This design was run with a modified .lib file in place of the original IHP SG13G2 PDK's. Gate delays, capacitances and power were changed (see the excerpt below), so these are not the results of the original IHP SG13G2. The PDK's .lef, .gds and wire RC files are unchanged.

$ cat src/rtl/rob_pkg.sv
// Shared types and sizing for the reorder buffer.
// Tag width follows ROB_DEPTH; count carries one extra bit so it can represent "full".
package rob_pkg;
  localparam int ROB_DEPTH = 16;
  localparam int TAG_W     = $clog2(ROB_DEPTH);
  localparam int CNT_W     = TAG_W + 1;

  localparam logic [4:0] REG_X0 = 5'd0;

  typedef struct packed {
    logic        busy;
    logic        done;
    logic        bcast;
    logic [4:0]  rd;
    logic [31:0] val;
  } entry_t;
endpackage

$ cat src/rtl/rob_oldest_sel.sv
// Head-relative priority picker: returns the oldest candidate at or after head, plus a found flag.
// Purely combinational; no backpressure.
module rob_oldest_sel
  import rob_pkg::*;
(
  input  logic [TAG_W-1:0]     head,
  input  logic [ROB_DEPTH-1:0] cand,
  output logic [TAG_W-1:0]     idx,
  output logic                 found
);
  logic [TAG_W-1:0] k;

  // Scan youngest-to-oldest so the last hit, i.e. the one closest to head, wins.
  always_comb begin
    idx   = head;
    found = 1'b0;
    k     = '0;
    for (int i = ROB_DEPTH - 1; i >= 0; i--) begin
      k = head + TAG_W'(i);
      if (cand[k]) begin
        idx   = k;
        found = 1'b1;
      end
    end
  end
endmodule

$ cat src/rtl/rob.sv
// Reorder buffer: tag allocation, writeback by tag, one CDB broadcast and one in-order commit per cycle.
// Broadcast 1 cycle after writeback, commit 1 after broadcast; rdy_in low stalls; ROB_BYPASS_EN forwards writebacks to lookup.
module rob
  import rob_pkg::*;
(
  input  logic             clk_in,
  input  logic             rst_in,
  input  logic             rdy_in,
  input  logic             issue_valid,
  input  logic [4:0]       issue_rd,
  output logic [TAG_W-1:0] issue_tag,
  output logic             rob_full,
  input  logic [TAG_W-1:0] q1_tag,
  input  logic [TAG_W-1:0] q2_tag,
  output logic             q1_ready,
  output logic             q2_ready,
  output logic [31:0]      q1_val,
  output logic [31:0]      q2_val,
  input  logic             alu_valid,
  input  logic [TAG_W-1:0] alu_tag,
  input  logic [31:0]      alu_val,
  input  logic             lsb_valid,
  input  logic [TAG_W-1:0] lsb_tag,
  input  logic [31:0]      lsb_val,
  output logic             rd_flag,
  output logic [TAG_W-1:0] rob_reorder,
  output logic [31:0]      rd_val,
  output logic             commit_valid,
  output logic [TAG_W-1:0] commit_tag,
  output logic [4:0]       commit_rd,
  output logic [31:0]      commit_val,
  input  logic             flush_in
);
  entry_t               ent [ROB_DEPTH];
  logic [TAG_W-1:0]     head;
  logic [TAG_W-1:0]     tail;
  logic [CNT_W-1:0]     count;
  logic [ROB_DEPTH-1:0] cand;
  logic [TAG_W-1:0]     sel_idx;
  logic                 sel_found;
  logic                 issue_go;
  logic                 commit_go;

  assign issue_tag = tail;
  assign rob_full  = (count == CNT_W'(ROB_DEPTH));
  assign issue_go  = issue_valid & ~rob_full;
  assign commit_go = ent[head].busy & ent[head].done & ent[head].bcast;

  always_comb begin
    for (int i = 0; i < ROB_DEPTH; i++) begin
      cand[i] = ent[i].busy & ent[i].done & ~ent[i].bcast;
    end
  end

  rob_oldest_sel u_sel (
    .head  (head),
    .cand  (cand),
    .idx   (sel_idx),
    .found (sel_found)
  );

  always_comb begin
    q1_ready = ent[q1_tag].busy & ent[q1_tag].done;
    q1_val   = ent[q1_tag].busy ? ent[q1_tag].val : 32'd0;
    q2_ready = ent[q2_tag].busy & ent[q2_tag].done;
    q2_val   = ent[q2_tag].busy ? ent[q2_tag].val : 32'd0;
`ifdef ROB_BYPASS_EN
    if (ent[q1_tag].busy) begin
      if (alu_valid && alu_tag == q1_tag) begin
        q1_ready = 1'b1;
        q1_val   = alu_val;
      end else if (lsb_valid && lsb_tag == q1_tag) begin
        q1_ready = 1'b1;
        q1_val   = lsb_val;
      end
    end
    if (ent[q2_tag].busy) begin
      if (alu_valid && alu_tag == q2_tag) begin
        q2_ready = 1'b1;
        q2_val   = alu_val;
      end else if (lsb_valid && lsb_tag == q2_tag) begin
        q2_ready = 1'b1;
        q2_val   = lsb_val;
      end
    end
`endif
  end

  always_ff @(posedge clk_in) begin
    if (rst_in || flush_in) begin
      for (int i = 0; i < ROB_DEPTH; i++) ent[i] <= '0;
      head         <= '0;
      tail         <= '0;
      count        <= '0;
      rd_flag      <= 1'b0;
      commit_valid <= 1'b0;
      if (rst_in) begin
        rob_reorder <= '0;
        rd_val      <= '0;
        commit_tag  <= '0;
        commit_rd   <= '0;
        commit_val  <= '0;
      end
    end else if (!rdy_in) begin
      rd_flag      <= 1'b0;
      commit_valid <= 1'b0;
    end else begin
      // LSB first so a same-tag ALU write lands last and wins.
      if (lsb_valid && ent[lsb_tag].busy) begin
        ent[lsb_tag].done <= 1'b1;
        ent[lsb_tag].val  <= lsb_val;
      end
      if (alu_valid && ent[alu_tag].busy) begin
        ent[alu_tag].done <= 1'b1;
        ent[alu_tag].val  <= alu_val;
      end

      rd_flag <= sel_found;
      if (sel_found) begin
        rob_reorder         <= sel_idx;
        rd_val              <= ent[sel_idx].val;
        ent[sel_idx].bcast  <= 1'b1;
      end

      // Head is never a broadcast candidate when committing, so the clear below cannot collide with bcast.
      commit_valid <= commit_go;
      if (commit_go) begin
        commit_tag <= head;
        commit_rd  <= ent[head].rd;
        commit_val <= ent[head].val;
        ent[head]  <= '0;
        head       <= head + 1'b1;
      end

      if (issue_go) begin
        ent[tail] <= '{busy: 1'b1, done: 1'b0, bcast: 1'b0, rd: issue_rd, val: 32'd0};
        tail      <= tail + 1'b1;
      end

      count <= count + CNT_W'(issue_go) - CNT_W'(commit_go);
    end
  end
endmodule

$ cat config.mk
export PLATFORM = ihp-sg13g2
export DESIGN_NAME = rob
export DESIGN_NICKNAME = d
export VERILOG_FILES = /design/src/rtl/rob_pkg.sv /design/src/rtl/rob_oldest_sel.sv /design/src/rtl/rob.sv
export SDC_FILE = /design/constraint.sdc
export NUM_CORES = 2
export LEC_CHECK = 0
export BUFFER_PORTS_ARGS = -buffer_cell sg13g2_buf_2
export CAP_MARGIN = 20
export CORE_MARGIN = 24
export CORE_UTILIZATION = 50
export CTS_CLUSTER_SIZE = 7
export DETAILED_ROUTE_END_ITERATION = 12
export LIB_FILES = /design/modified/sg13g2_stdcell_typ_1p20V_25C.lib
export PLACE_DENSITY = 0.66
export SLEW_MARGIN = 20
export SYNTH_ARGS = -nofsm -noshare
export SYNTH_HDL_FRONTEND = slang
export SYNTH_SLANG_ARGS = --single-unit
$ cat constraint.sdc
create_clock -name clk_in -period 4.5 [get_ports clk_in]
set_input_delay 0.45 -clock clk_in [delete_from_list [all_inputs] [get_ports clk_in]]
set_output_delay 0.45 -clock clk_in [all_outputs]
set_load 0.01 [all_outputs]
$ cat ihp-sg13g2_excerpts/config.mk
# From ihp-sg13g2/config.mk (excerpt)
# A value set with ?= is a default, which the design's own settings replace.
export DONT_USE_CELLS += \
sg13g2_lgcp_1 \
sg13g2_sighold \
sg13g2_slgcp_1 \
sg13g2_dfrbp_2
export CORE_MARGIN ?= 17.5
export PLACE_DENSITY ?= 0.65
export MIN_ROUTING_LAYER    ?= Metal2
export MAX_ROUTING_LAYER    ?= Metal5
$ cat ihp-sg13g2_excerpts/tech.lef
# From ihp-sg13g2/lef/sg13g2_tech.lef (excerpt)
LAYER Metal2
  TYPE ROUTING ;
  DIRECTION VERTICAL ;
  PITCH 0.48 ;
  WIDTH 0.20 ;
END Metal2
LAYER Metal3
  TYPE ROUTING ;
  DIRECTION HORIZONTAL ;
  PITCH 0.42 ;
  WIDTH 0.20 ;
END Metal3
LAYER Metal4
  TYPE ROUTING ;
  DIRECTION VERTICAL ;
  PITCH 0.48 ;
  WIDTH 0.20 ;
END Metal4
LAYER Metal5
  TYPE ROUTING ;
  DIRECTION HORIZONTAL ;
  PITCH 0.42 ;
  WIDTH 0.20 ;
END Metal5
# From ihp-sg13g2/lef/sg13g2_stdcell.lef (excerpt)
SITE CoreSite
  CLASS CORE ;
  SIZE 0.48 BY 3.78 ;
END CoreSite
$ cat ihp-sg13g2_excerpts/setRC.tcl
# From ihp-sg13g2/setRC.tcl (excerpt)
# Resistance in kohm and capacitance in pF, per um of wire. Final timing uses extracted values instead.
set_layer_rc -layer Metal2 -resistance 2.53519E-03 -capacitance 1.69121E-04
set_layer_rc -layer Metal3 -resistance 1.54329E-03 -capacitance 1.82832E-04
set_layer_rc -layer Metal4 -resistance 6.31424E-04 -capacitance 1.66454E-04
set_layer_rc -layer Metal5 -resistance 6.84051E-04 -capacitance 8.57431E-05
set_wire_rc -signal -resistance 2.07259E-03 -capacitance 1.73072E-04
set_wire_rc -clock -resistance 2.48603E-03 -capacitance 1.44812E-04
$ cat ihp-sg13g2_excerpts/modified/cells.lib
/* Modified .lib (not the original IHP SG13G2 values) */
/* Excerpt of the modified library that the flow read. It holds, for a selection of cell families,
   the type with the most total area after synthesis. It also covers part of the worst setup path
   after layout. Some of that path's arcs have their delay table, with only the index points near
   the path's slews and loads. The other tables are samples, cut to their first index points.
   Everything else is left out. */
/* /design/modified/sg13g2_stdcell_typ_1p20V_25C.lib (modified) */
library (sg13g2_stdcell_typ_1p20V_25C) {
  delay_model : table_lookup;
  capacitive_load_unit (1,pf);
  leakage_power_unit : "1pW";
  time_unit : "1ns";
  voltage_unit : "1V";
  nom_voltage : 1.2;
  power_lut_template (POWER_7x7ds1) {
    variable_1 : input_transition_time;
    variable_2 : total_output_net_capacitance;
  }
  lu_table_template (TIMING_DELAY_7x7ds1) {
    variable_1 : input_net_transition;
    variable_2 : total_output_net_capacitance;
  }
  power_lut_template (passive_POWER_7x1ds1) {
    variable_1 : input_transition_time;
  }
  cell (sg13g2_a21oi_1) {
    area : 9.072;
    cell_leakage_power : 183.163;
    pin (Y) {
      direction : "output";
      function : "!((A1*A2)+B1)";
      timing () {
        related_pin : "A1";
        timing_sense : negative_unate;
        timing_type : combinational;
        cell_rise (TIMING_DELAY_7x7ds1) {
          index_1 ("0.0186, 0.0966, 0.174");
          index_2 ("0.001, 0.0234, 0.039");
          values ( \
            "0.0469102, 0.178703, 0.268736", \
            "0.0726478, 0.211162, 0.301619", \
            "0.0867366, 0.238452, 0.33006" \
          );
        }
      }
    }
    pin (A1) {
      direction : "input";
      capacitance : 0.00316462;
    }
    pin (A2) {
      direction : "input";
      capacitance : 0.00320196;
    }
    pin (B1) {
      direction : "input";
      capacitance : 0.0030222;
    }
  }
  cell (sg13g2_and2_1) {
    area : 9.072;
    cell_leakage_power : 266.963;
    pin (X) {
      direction : "output";
      function : "(A*B)";
    }
    pin (A) {
      direction : "input";
      capacitance : 0.00264426;
    }
    pin (B) {
      direction : "input";
      capacitance : 0.00263756;
    }
  }
  cell (sg13g2_and3_1) {
    area : 12.7008;
    pin (X) {
      direction : "output";
      function : "(A*B*C)";
      timing () {
        related_pin : "B";
        timing_sense : positive_unate;
        timing_type : combinational;
        cell_fall (TIMING_DELAY_7x7ds1) {
          index_1 ("0.0186, 0.0966");
          index_2 ("0.039, 0.0648");
          values ( \
            "0.204535, 0.278672", \
            "0.25345, 0.32785" \
          );
        }
      }
    }
    pin (A) {
      direction : "input";
      capacitance : 0.00263715;
    }
    pin (B) {
      direction : "input";
      capacitance : 0.00261499;
    }
    pin (C) {
      direction : "input";
      capacitance : 0.00262338;
    }
  }
  cell (sg13g2_buf_1) {
    area : 7.2576;
    cell_leakage_power : 151.134;
    pin (X) {
      direction : "output";
      function : "A";
      internal_power () {
        related_pin : "A";
        rise_power (POWER_7x7ds1) {
          index_1 ("0.0186, 0.0966");
          index_2 ("0.001, 0.0234");
          values ( \
            "0.0100574, 0.010779", \
            "0.00957977, 0.0101712" \
          );
        }
      }
    }
    pin (A) {
      direction : "input";
      capacitance : 0.00239919;
    }
  }
  cell (sg13g2_buf_2) {
    area : 9.072;
    pin (X) {
      direction : "output";
      function : "A";
      timing () {
        related_pin : "A";
        timing_sense : positive_unate;
        timing_type : combinational;
        cell_rise (TIMING_DELAY_7x7ds1) {
          index_1 ("0.0186, 0.0966, 0.174, 0.3294, 0.6408, 1.263");
          index_2 ("0.0468, 0.078, 0.1296");
          values ( \
            "0.127464, 0.171667, 0.244337", \
            "0.16637, 0.210524, 0.283144", \
            "0.192333, 0.236555, 0.309265", \
            "0.232014, 0.275516, 0.347803", \
            "0.290626, 0.333672, 0.405235", \
            "0.372147, 0.416032, 0.487113" \
          );
        }
      }
    }
    pin (A) {
      direction : "input";
      capacitance : 0.00277642;
    }
  }
  cell (sg13g2_dfrbpq_1) {
    area : 48.9888;
    cell_leakage_power : 1102.71;
    pin (Q) {
      direction : "output";
      function : "IQ";
      timing () {
        related_pin : "CLK";
        timing_sense : non_unate;
        timing_type : rising_edge;
        cell_rise (TIMING_DELAY_7x7ds1) {
          index_1 ("0.0186, 0.0966");
          index_2 ("0.039, 0.0648, 0.108");
          values ( \
            "0.18541, 0.235719, 0.319399", \
            "0.212194, 0.262252, 0.345987" \
          );
        }
      }
    }
    pin (CLK) {
      direction : "input";
      capacitance : 0.00238192;
      internal_power () {
        rise_power (passive_POWER_7x1ds1) {
          index_1 ("0.0186, 0.0966");
          values ( \
            "0.0145818, 0.0140719" \
          );
        }
      }
    }
    pin (D) {
      direction : "input";
      capacitance : 0.00122087;
    }
    pin (RESET_B) {
      direction : "input";
      capacitance : 0.00437453;
    }
    ff (IQ,IQN) {
      clear : "RESET_B'";
      clocked_on : "CLK";
      next_state : "D";
    }
  }
  cell (sg13g2_inv_1) {
    area : 5.4432;
    cell_leakage_power : 90.0946;
    pin (Y) {
      direction : "output";
      function : "!(A)";
      timing () {
        related_pin : "A";
        timing_sense : negative_unate;
        timing_type : combinational;
        cell_fall (TIMING_DELAY_7x7ds1) {
          index_1 ("0.0186, 0.0966, 0.174");
          index_2 ("0.0234, 0.039");
          values ( \
            "0.0548326, 0.0810221", \
            "0.089566, 0.118166", \
            "0.11544, 0.149091" \
          );
        }
      }
    }
    pin (A) {
      direction : "input";
      capacitance : 0.00206456;
    }
  }
  cell (sg13g2_mux4_1) {
    area : 38.1024;
    cell_leakage_power : 892.752;
    pin (X) {
      direction : "output";
      function : "(A0*(!S0*!S1))+(A1*(S0*!S1))+(A2*(!S0*S1))+(A3*(S0*S1))";
      timing () {
        related_pin : "A1";
        timing_sense : positive_unate;
        timing_type : combinational;
        cell_fall (TIMING_DELAY_7x7ds1) {
          index_1 ("0.0186, 0.0966");
          index_2 ("0.001, 0.0234, 0.039");
          values ( \
            "0.137516, 0.205124, 0.238424", \
            "0.163486, 0.23115, 0.264812" \
          );
        }
      }
      internal_power () {
        related_pin : "S1";
        rise_power (POWER_7x7ds1) {
          index_1 ("0.0186, 0.0966, 0.174");
          index_2 ("0.001, 0.0234");
          values ( \
            "0.011824, 0.0122997", \
            "0.0122905, 0.0128667", \
            "0.0127229, 0.0131587" \
          );
        }
      }
    }
    pin (A0) {
      direction : "input";
      capacitance : 0.0026711;
    }
    pin (A1) {
      direction : "input";
      capacitance : 0.00264935;
    }
    pin (A2) {
      direction : "input";
      capacitance : 0.00266981;
    }
    pin (A3) {
      direction : "input";
      capacitance : 0.0027291;
    }
    pin (S0) {
      direction : "input";
      capacitance : 0.00791883;
    }
    pin (S1) {
      direction : "input";
      capacitance : 0.00481733;
    }
  }
  cell (sg13g2_nand2_1) {
    area : 7.2576;
    pin (Y) {
      direction : "output";
      function : "!(A*B)";
      timing () {
        related_pin : "B";
        timing_sense : negative_unate;
        timing_type : combinational;
        cell_fall (TIMING_DELAY_7x7ds1) {
          index_1 ("0.0966, 0.174, 0.3294, 0.6408");
          index_2 ("0.001, 0.0234, 0.039");
          values ( \
            "0.0764088, 0.211277, 0.293796", \
            "0.0946831, 0.25134, 0.337923", \
            "0.118186, 0.31691, 0.414328", \
            "0.149408, 0.418938, 0.538939" \
          );
        }
      }
    }
    pin (A) {
      direction : "input";
      capacitance : 0.0024819;
    }
    pin (B) {
      direction : "input";
      capacitance : 0.00256118;
    }
  }
  cell (sg13g2_nand3_1) {
    area : 9.072;
    cell_leakage_power : 132.521;
    pin (Y) {
      direction : "output";
      function : "!(A*B*C)";
    }
    pin (A) {
      direction : "input";
      capacitance : 0.0024766;
    }
    pin (B) {
      direction : "input";
      capacitance : 0.00258816;
    }
    pin (C) {
      direction : "input";
      capacitance : 0.00256209;
    }
  }
  cell (sg13g2_nor2b_1) {
    area : 9.072;
    cell_leakage_power : 173.243;
    pin (Y) {
      direction : "output";
      function : "!(A+!B_N)";
      timing () {
        related_pin : "B_N";
        timing_sense : positive_unate;
        timing_type : combinational;
        cell_rise (TIMING_DELAY_7x7ds1) {
          index_1 ("0.0966, 0.174");
          index_2 ("0.0234, 0.039");
          values ( \
            "0.229875, 0.317244", \
            "0.250964, 0.338301" \
          );
        }
      }
    }
    pin (A) {
      direction : "input";
      capacitance : 0.0026896;
    }
    pin (B_N) {
      direction : "input";
      capacitance : 0.00208466;
    }
  }
  cell (sg13g2_o21ai_1) {
    area : 9.072;
    cell_leakage_power : 136.771;
    pin (Y) {
      direction : "output";
      function : "!((A1+A2)*B1)";
      timing () {
        related_pin : "A1";
        timing_sense : negative_unate;
        timing_type : combinational;
        cell_fall (TIMING_DELAY_7x7ds1) {
          index_1 ("0.0966, 0.174, 0.3294");
          index_2 ("0.001, 0.0234");
          values ( \
            "0.0951759, 0.229521", \
            "0.116852, 0.268187", \
            "0.144911, 0.330914" \
          );
        }
      }
    }
    pin (A1) {
      direction : "input";
      capacitance : 0.00354013;
    }
    pin (A2) {
      direction : "input";
      capacitance : 0.00350763;
    }
    pin (B1) {
      direction : "input";
      capacitance : 0.00337011;
    }
  }
  cell (sg13g2_or2_1) {
    area : 9.072;
    cell_leakage_power : 181.534;
    pin (X) {
      direction : "output";
      function : "(A+B)";
      timing () {
        related_pin : "B";
        timing_sense : positive_unate;
        timing_type : combinational;
        cell_fall (TIMING_DELAY_7x7ds1) {
          index_1 ("0.0186, 0.0966");
          index_2 ("0.001, 0.0234");
          values ( \
            "0.101499, 0.177938", \
            "0.139213, 0.216673" \
          );
        }
      }
    }
    pin (A) {
      direction : "input";
      capacitance : 0.00195031;
    }
    pin (B) {
      direction : "input";
      capacitance : 0.00181472;
    }
  }
  cell (sg13g2_tiehi) {
    area : 7.2576;
    cell_leakage_power : 71.4213;
    pin (L_HI) {
      direction : "output";
      function : "1";
    }
  }
  cell (sg13g2_xnor2_1) {
    area : 14.5152;
    cell_leakage_power : 266.831;
    pin (Y) {
      direction : "output";
      function : "!(A^B)";
      timing () {
        related_pin : "A";
        timing_sense : non_unate;
        timing_type : combinational;
        cell_rise (TIMING_DELAY_7x7ds1) {
          index_1 ("0.0186, 0.0966");
          index_2 ("0.001, 0.0234, 0.039");
          values ( \
            "0.0495005, 0.169638, 0.251476", \
            "0.0745634, 0.198911, 0.28108" \
          );
        }
      }
    }
    pin (A) {
      direction : "input";
      capacitance : 0.00550935;
    }
    pin (B) {
      direction : "input";
      capacitance : 0.00498654;
    }
  }
}
(results with the modified .lib)
# Use of the excerpt's cells after synthesis
# synth_cell_usage
cell	n	total_area_um2
dfrbpq_1	736	36055.8
mux4_1	630	24004.5
buf_1	1148	8331.7
a21oi_1	577	5234.5
nand3_1	522	4735.6
nand2_1	596	4325.5
o21ai_1	184	1669.2
nor2b_1	145	1315.4
buf_2	99	898.1
inv_1	117	636.9
and2_1	36	326.6
xnor2_1	19	275.8
and3_1	14	177.8
or2_1	18	163.3
tiehi	1	7.3
other types (25)	1288	19352.3
all cells	6130	107510.3

# Worst setup path after layout, arc by arc
# Loads are pin plus wire capacitance. Wire resistance can move a delay away from a plain table lookup.
# layout_launch
kind	flip-flop to flip-flop
launch_clock_arrival_ns	0.3894
# layout_arcs
cell	arc	edge_in_out	wire_delay_in_ns	in_slew_ns	output_load_pF	arc_delay_ns	out_arrival_ns
dfrbpq_1	CLK -> Q	rise -> rise	0.0000	0.0257	0.1015	0.3041	0.6935
buf_1	A -> X	rise -> rise	0.0062	0.2896	0.0552	0.2850	0.9847
buf_2	A -> X	rise -> rise	0.0018	0.2321	0.0974	0.2747	1.2612
o21ai_1	A1 -> Y	rise -> fall	0.0003	0.2066	0.0059	0.1576	1.4191
mux4_1	A1 -> X	fall -> fall	0.0001	0.0952	0.0079	0.1839	1.6030
or2_1	B -> X	fall -> fall	0.0001	0.0492	0.0068	0.1362	1.7394
and3_1	B -> X	fall -> fall	0.0000	0.0449	0.0407	0.2258	1.9652
nand2_1	B -> Y	fall -> rise	0.0002	0.1703	0.0212	0.2001	2.1654
inv_1	A -> Y	rise -> fall	0.0002	0.1623	0.0272	0.1194	2.2851
buf_1	A -> X	fall -> fall	0.0001	0.0868	0.0478	0.1935	2.4787
nand3_1	A -> Y	fall -> rise	0.0000	0.1540	0.0123	0.1388	2.6175
nor2b_1	B_N -> Y	rise -> rise	0.0002	0.1143	0.0247	0.2416	2.8593
and2_1	B -> X	rise -> rise	0.0006	0.2252	0.0618	0.4005	3.2604
and2_1	A -> X	rise -> rise	0.0007	0.3311	0.0992	0.5550	3.8160
buf_2	A -> X	rise -> rise	0.0002	0.5242	0.0671	0.2942	4.1105
buf_2	A -> X	rise -> rise	0.0057	0.1488	0.0857	0.2354	4.3517
nand2_1	B -> Y	rise -> fall	0.0062	0.1829	0.0046	0.1216	4.4794
o21ai_1	B1 -> Y	fall -> rise	0.0000	0.0718	0.0025	0.0630	4.5425
# layout_path_end
arrival_time_ns	4.5425
t_required_ns	4.7709
path_slack_ns	0.2284

(results with the modified .lib)
==> flow_metrics.tcl <==
set metrics [dict create \
    setup_tns_ns 0 \
    ys_ff_latch 736 \
    clk_pin_slew_ns 0.03 \
    fmax_mhz 234 \
    synth_cell_types 40 \
    grt_max_degree 17 \
    tap_cells 0 \
    fill_cells 11441 \
    cts-resized-gates 0 \
    die_area_um2 262000 \
    via_per_inst 7.84 \
    stdcell_area_um2 116000 \
    area_delta_synth_final_pct 7.53 \
    period_needed_ns 4.27 \
    wl_per_cell_um 50.3 \
    portBuffers 241 \
    clock_latency_ns 0.40 \
    cts_sinks 736 \
    tightest_slew_ns 0.936 \
    finalCritPeriodShare 0.949 \
    grt_pass1_vias 49998 \
    drt_wl_total_um 340000 \
    ios 242 \
    dp_slack_ns 0.155 \
    grt.total_usage 0.161 \
    yosysSeqAreaShare 0.335 \
    hold_viol_final 0 \
    whs_ns 0.219 \
    synthTopCellsByArea "dfrbpq_1, mux4_1, mux2_1, buf_1, a21oi_1" \
    maxSlewViolCount 0 \
    hp-class "reg2reg" \
    layout_commonest_cell "buf_1" \
    maxSlewHeadroom 0.627 \
    clockBufferDepth 3 \
    ant_nets 0 \
    drt_iter0_markers 5455 \
    yosys_warnings 1 \
    drc_errors 0 \
    drv_cap 0 \
    crit_arrival_ns 4.54 \
    cts_tree "done" \
    worstPathRequired_ns 4.77 \
    dp_cells 6620 \
    rsz0062_at_grt "false" \
    setup_ws_ns 0.228 \
    setup_viol 0 \
    p_leak_uw 9.01 \
    ir_worst_vdd_mv 9.86 \
    crit_path_end_kind "flip-flop" \
    synth.avg_cell_area_um2 17.5 \
    violations "max-fanout violations" \
    powerDensity_nw_per_um2 195 \
    synth_cells 6130 \
    cts_root_buffer "buf_16" \
    start_kind "flip-flop" \
    synth_area_um2 108000 \
    cp_max_fo 8 \
    start_util 0.503 \
    final_cell_mix "buf_1, dfrbpq_1, tiehi, mux4_1, nand2_1" \
    vias 52969 \
    cts_max_level 4 \
    layout.nets 6841 \
    synth_flop_cell "dfrbpq_1" \
    antenna_found_initial 4 \
    yosysTopAreaCellShare 0.335 \
    place_area_um2 110000 \
    numCtsBuffers 123 \
    die_x_um 512 \
    worst-setup-path-type "reg2reg" \
    coreArea_um2 214000 \
    rows 122 \
    fanout_violations 1 \
    grt_overflow 0 \
    instances_no_fill 6757 \
    synth_top_area_cell "dfrbpq_1" \
    dp_hpwl_um 264000 \
    drive_above_1_share 0.0677 \
    grt_pass1_wl_um 469000 \
    die_y_um 512 \
    dr.pass1.iters 5 \
    finClkSkew_ns 0.0283 \
    gp_congestion 0.560 \
    outcome "complete, but fails checks" \
    hold_buffers 0 \
]
==> worst paths after layout <==
check	start	end	slack, ns	cells past startpoint
max	flip-flop	ent[0][12]$_SDFFE_PP0P_	0.23	17
min	ent[6][34]$_DFFE_PP_	ent[6][34]$_DFFE_PP_	0.22	2
max reg2reg	flip-flop	ent[0][12]$_SDFFE_PP0P_	0.23	17
min reg2reg	ent[6][34]$_DFFE_PP_	ent[6][34]$_DFFE_PP_	0.22	2
==> worst max-delay path: stages, from the launching register on <==
cell,delay (ns)
dfrbpq_1,0.30
buf_1,0.28
buf_2,0.27
o21ai_1,0.16
mux4_1,0.18
or2_1,0.14
and3_1,0.23
nand2_1,0.20
inv_1,0.12
buf_1,0.19
nand3_1,0.14
nor2b_1,0.24
and2_1,0.40
and2_1,0.55
buf_2,0.29
buf_2,0.24
nand2_1,0.12
o21ai_1,0.06
==> cell usage after synthesis, drive strengths merged, types with 16 or more instances <==
| library cell | count |
|---|---|
| nand3 | 522 |
| buf | 1375 |
| a221oi | 44 |
| and3 | 16 |
| nor3 | 24 |
| nand3b | 28 |
| o21ai | 184 |
| and2 | 36 |
| dfrbpq | 736 |
| mux2 | 577 |
| mux4 | 630 |
| inv | 119 |
| nand2b | 87 |
| a21o | 46 |
| nand2 | 600 |
| a21oi | 577 |
| a22oi | 147 |
| nor2b | 147 |
| xnor2 | 19 |
| or2 | 20 |
| nor2 | 120 |
| nand4 | 50 |
==> logic make-up after synthesis <==
logic type,share of synthesized area
DFF,0.335
buffers and inverters,0.118
muxes,0.321
AOI/OAI and AO/OA,0.0904
and+or+nand+nor,0.132
xor gates and xnor gates,0.00338
other,0.0000675
==> through the flow <==
stage                     power (µW)  utilization
final                          22500        0.541
after floorplan                12800            -
after CTS                      22400        0.540
after detailed placement       13000        0.513
after global placement         13000        0.513
after global routing           22800        0.541
==> registers in the layout, indices dropped and copies added, names as in the netlist, named ones only <==
name	cells
count	5
rob_reorder	4
commit_rd	5
rd_val	32
head	4
ent	640
rd_flag	1
commit_tag	4
commit_val	32
commit_valid	1
issue_tag	4
==> timing repair <==
action / 4_1_cts / 5_1_grt
hold endpoints to repair: 0 / 0
setup buffers: 0 / 4
endpoints found under the setup margin: 0 / 32
==> cell type report <==
class	count	area, µm²	share of cell area
Antenna cell	2	10.9	0.0000942
Inverter	119	651	0.00563
Multi-Input combinational cell	3899	58800	0.508
Sequential cell	736	36100	0.312
Tie cell	736	5340	0.0462
Timing Repair Buffer	1134	8890	0.0769
Clock buffer	131	5880	0.0509
==> power breakdown <==
part	internal (µW)	switching (µW)
sequential	11700	1.84
clock	7340	2210
combinational	803	476
==> routing by layer <==
layer / part of all wire / wire, µm / vias up / GRT usage
Metal5: 0.010 / 3400 / - / 0.00368
Metal4: 0.11 / 36300 / 210 / 0.0227
Metal3: 0.44 / 151000 / 3669 / 0.260
Metal2: 0.44 / 149000 / 25712 / 0.369
Metal1: - / - / 23378 / -
Power figures use the tool's default switching activity.
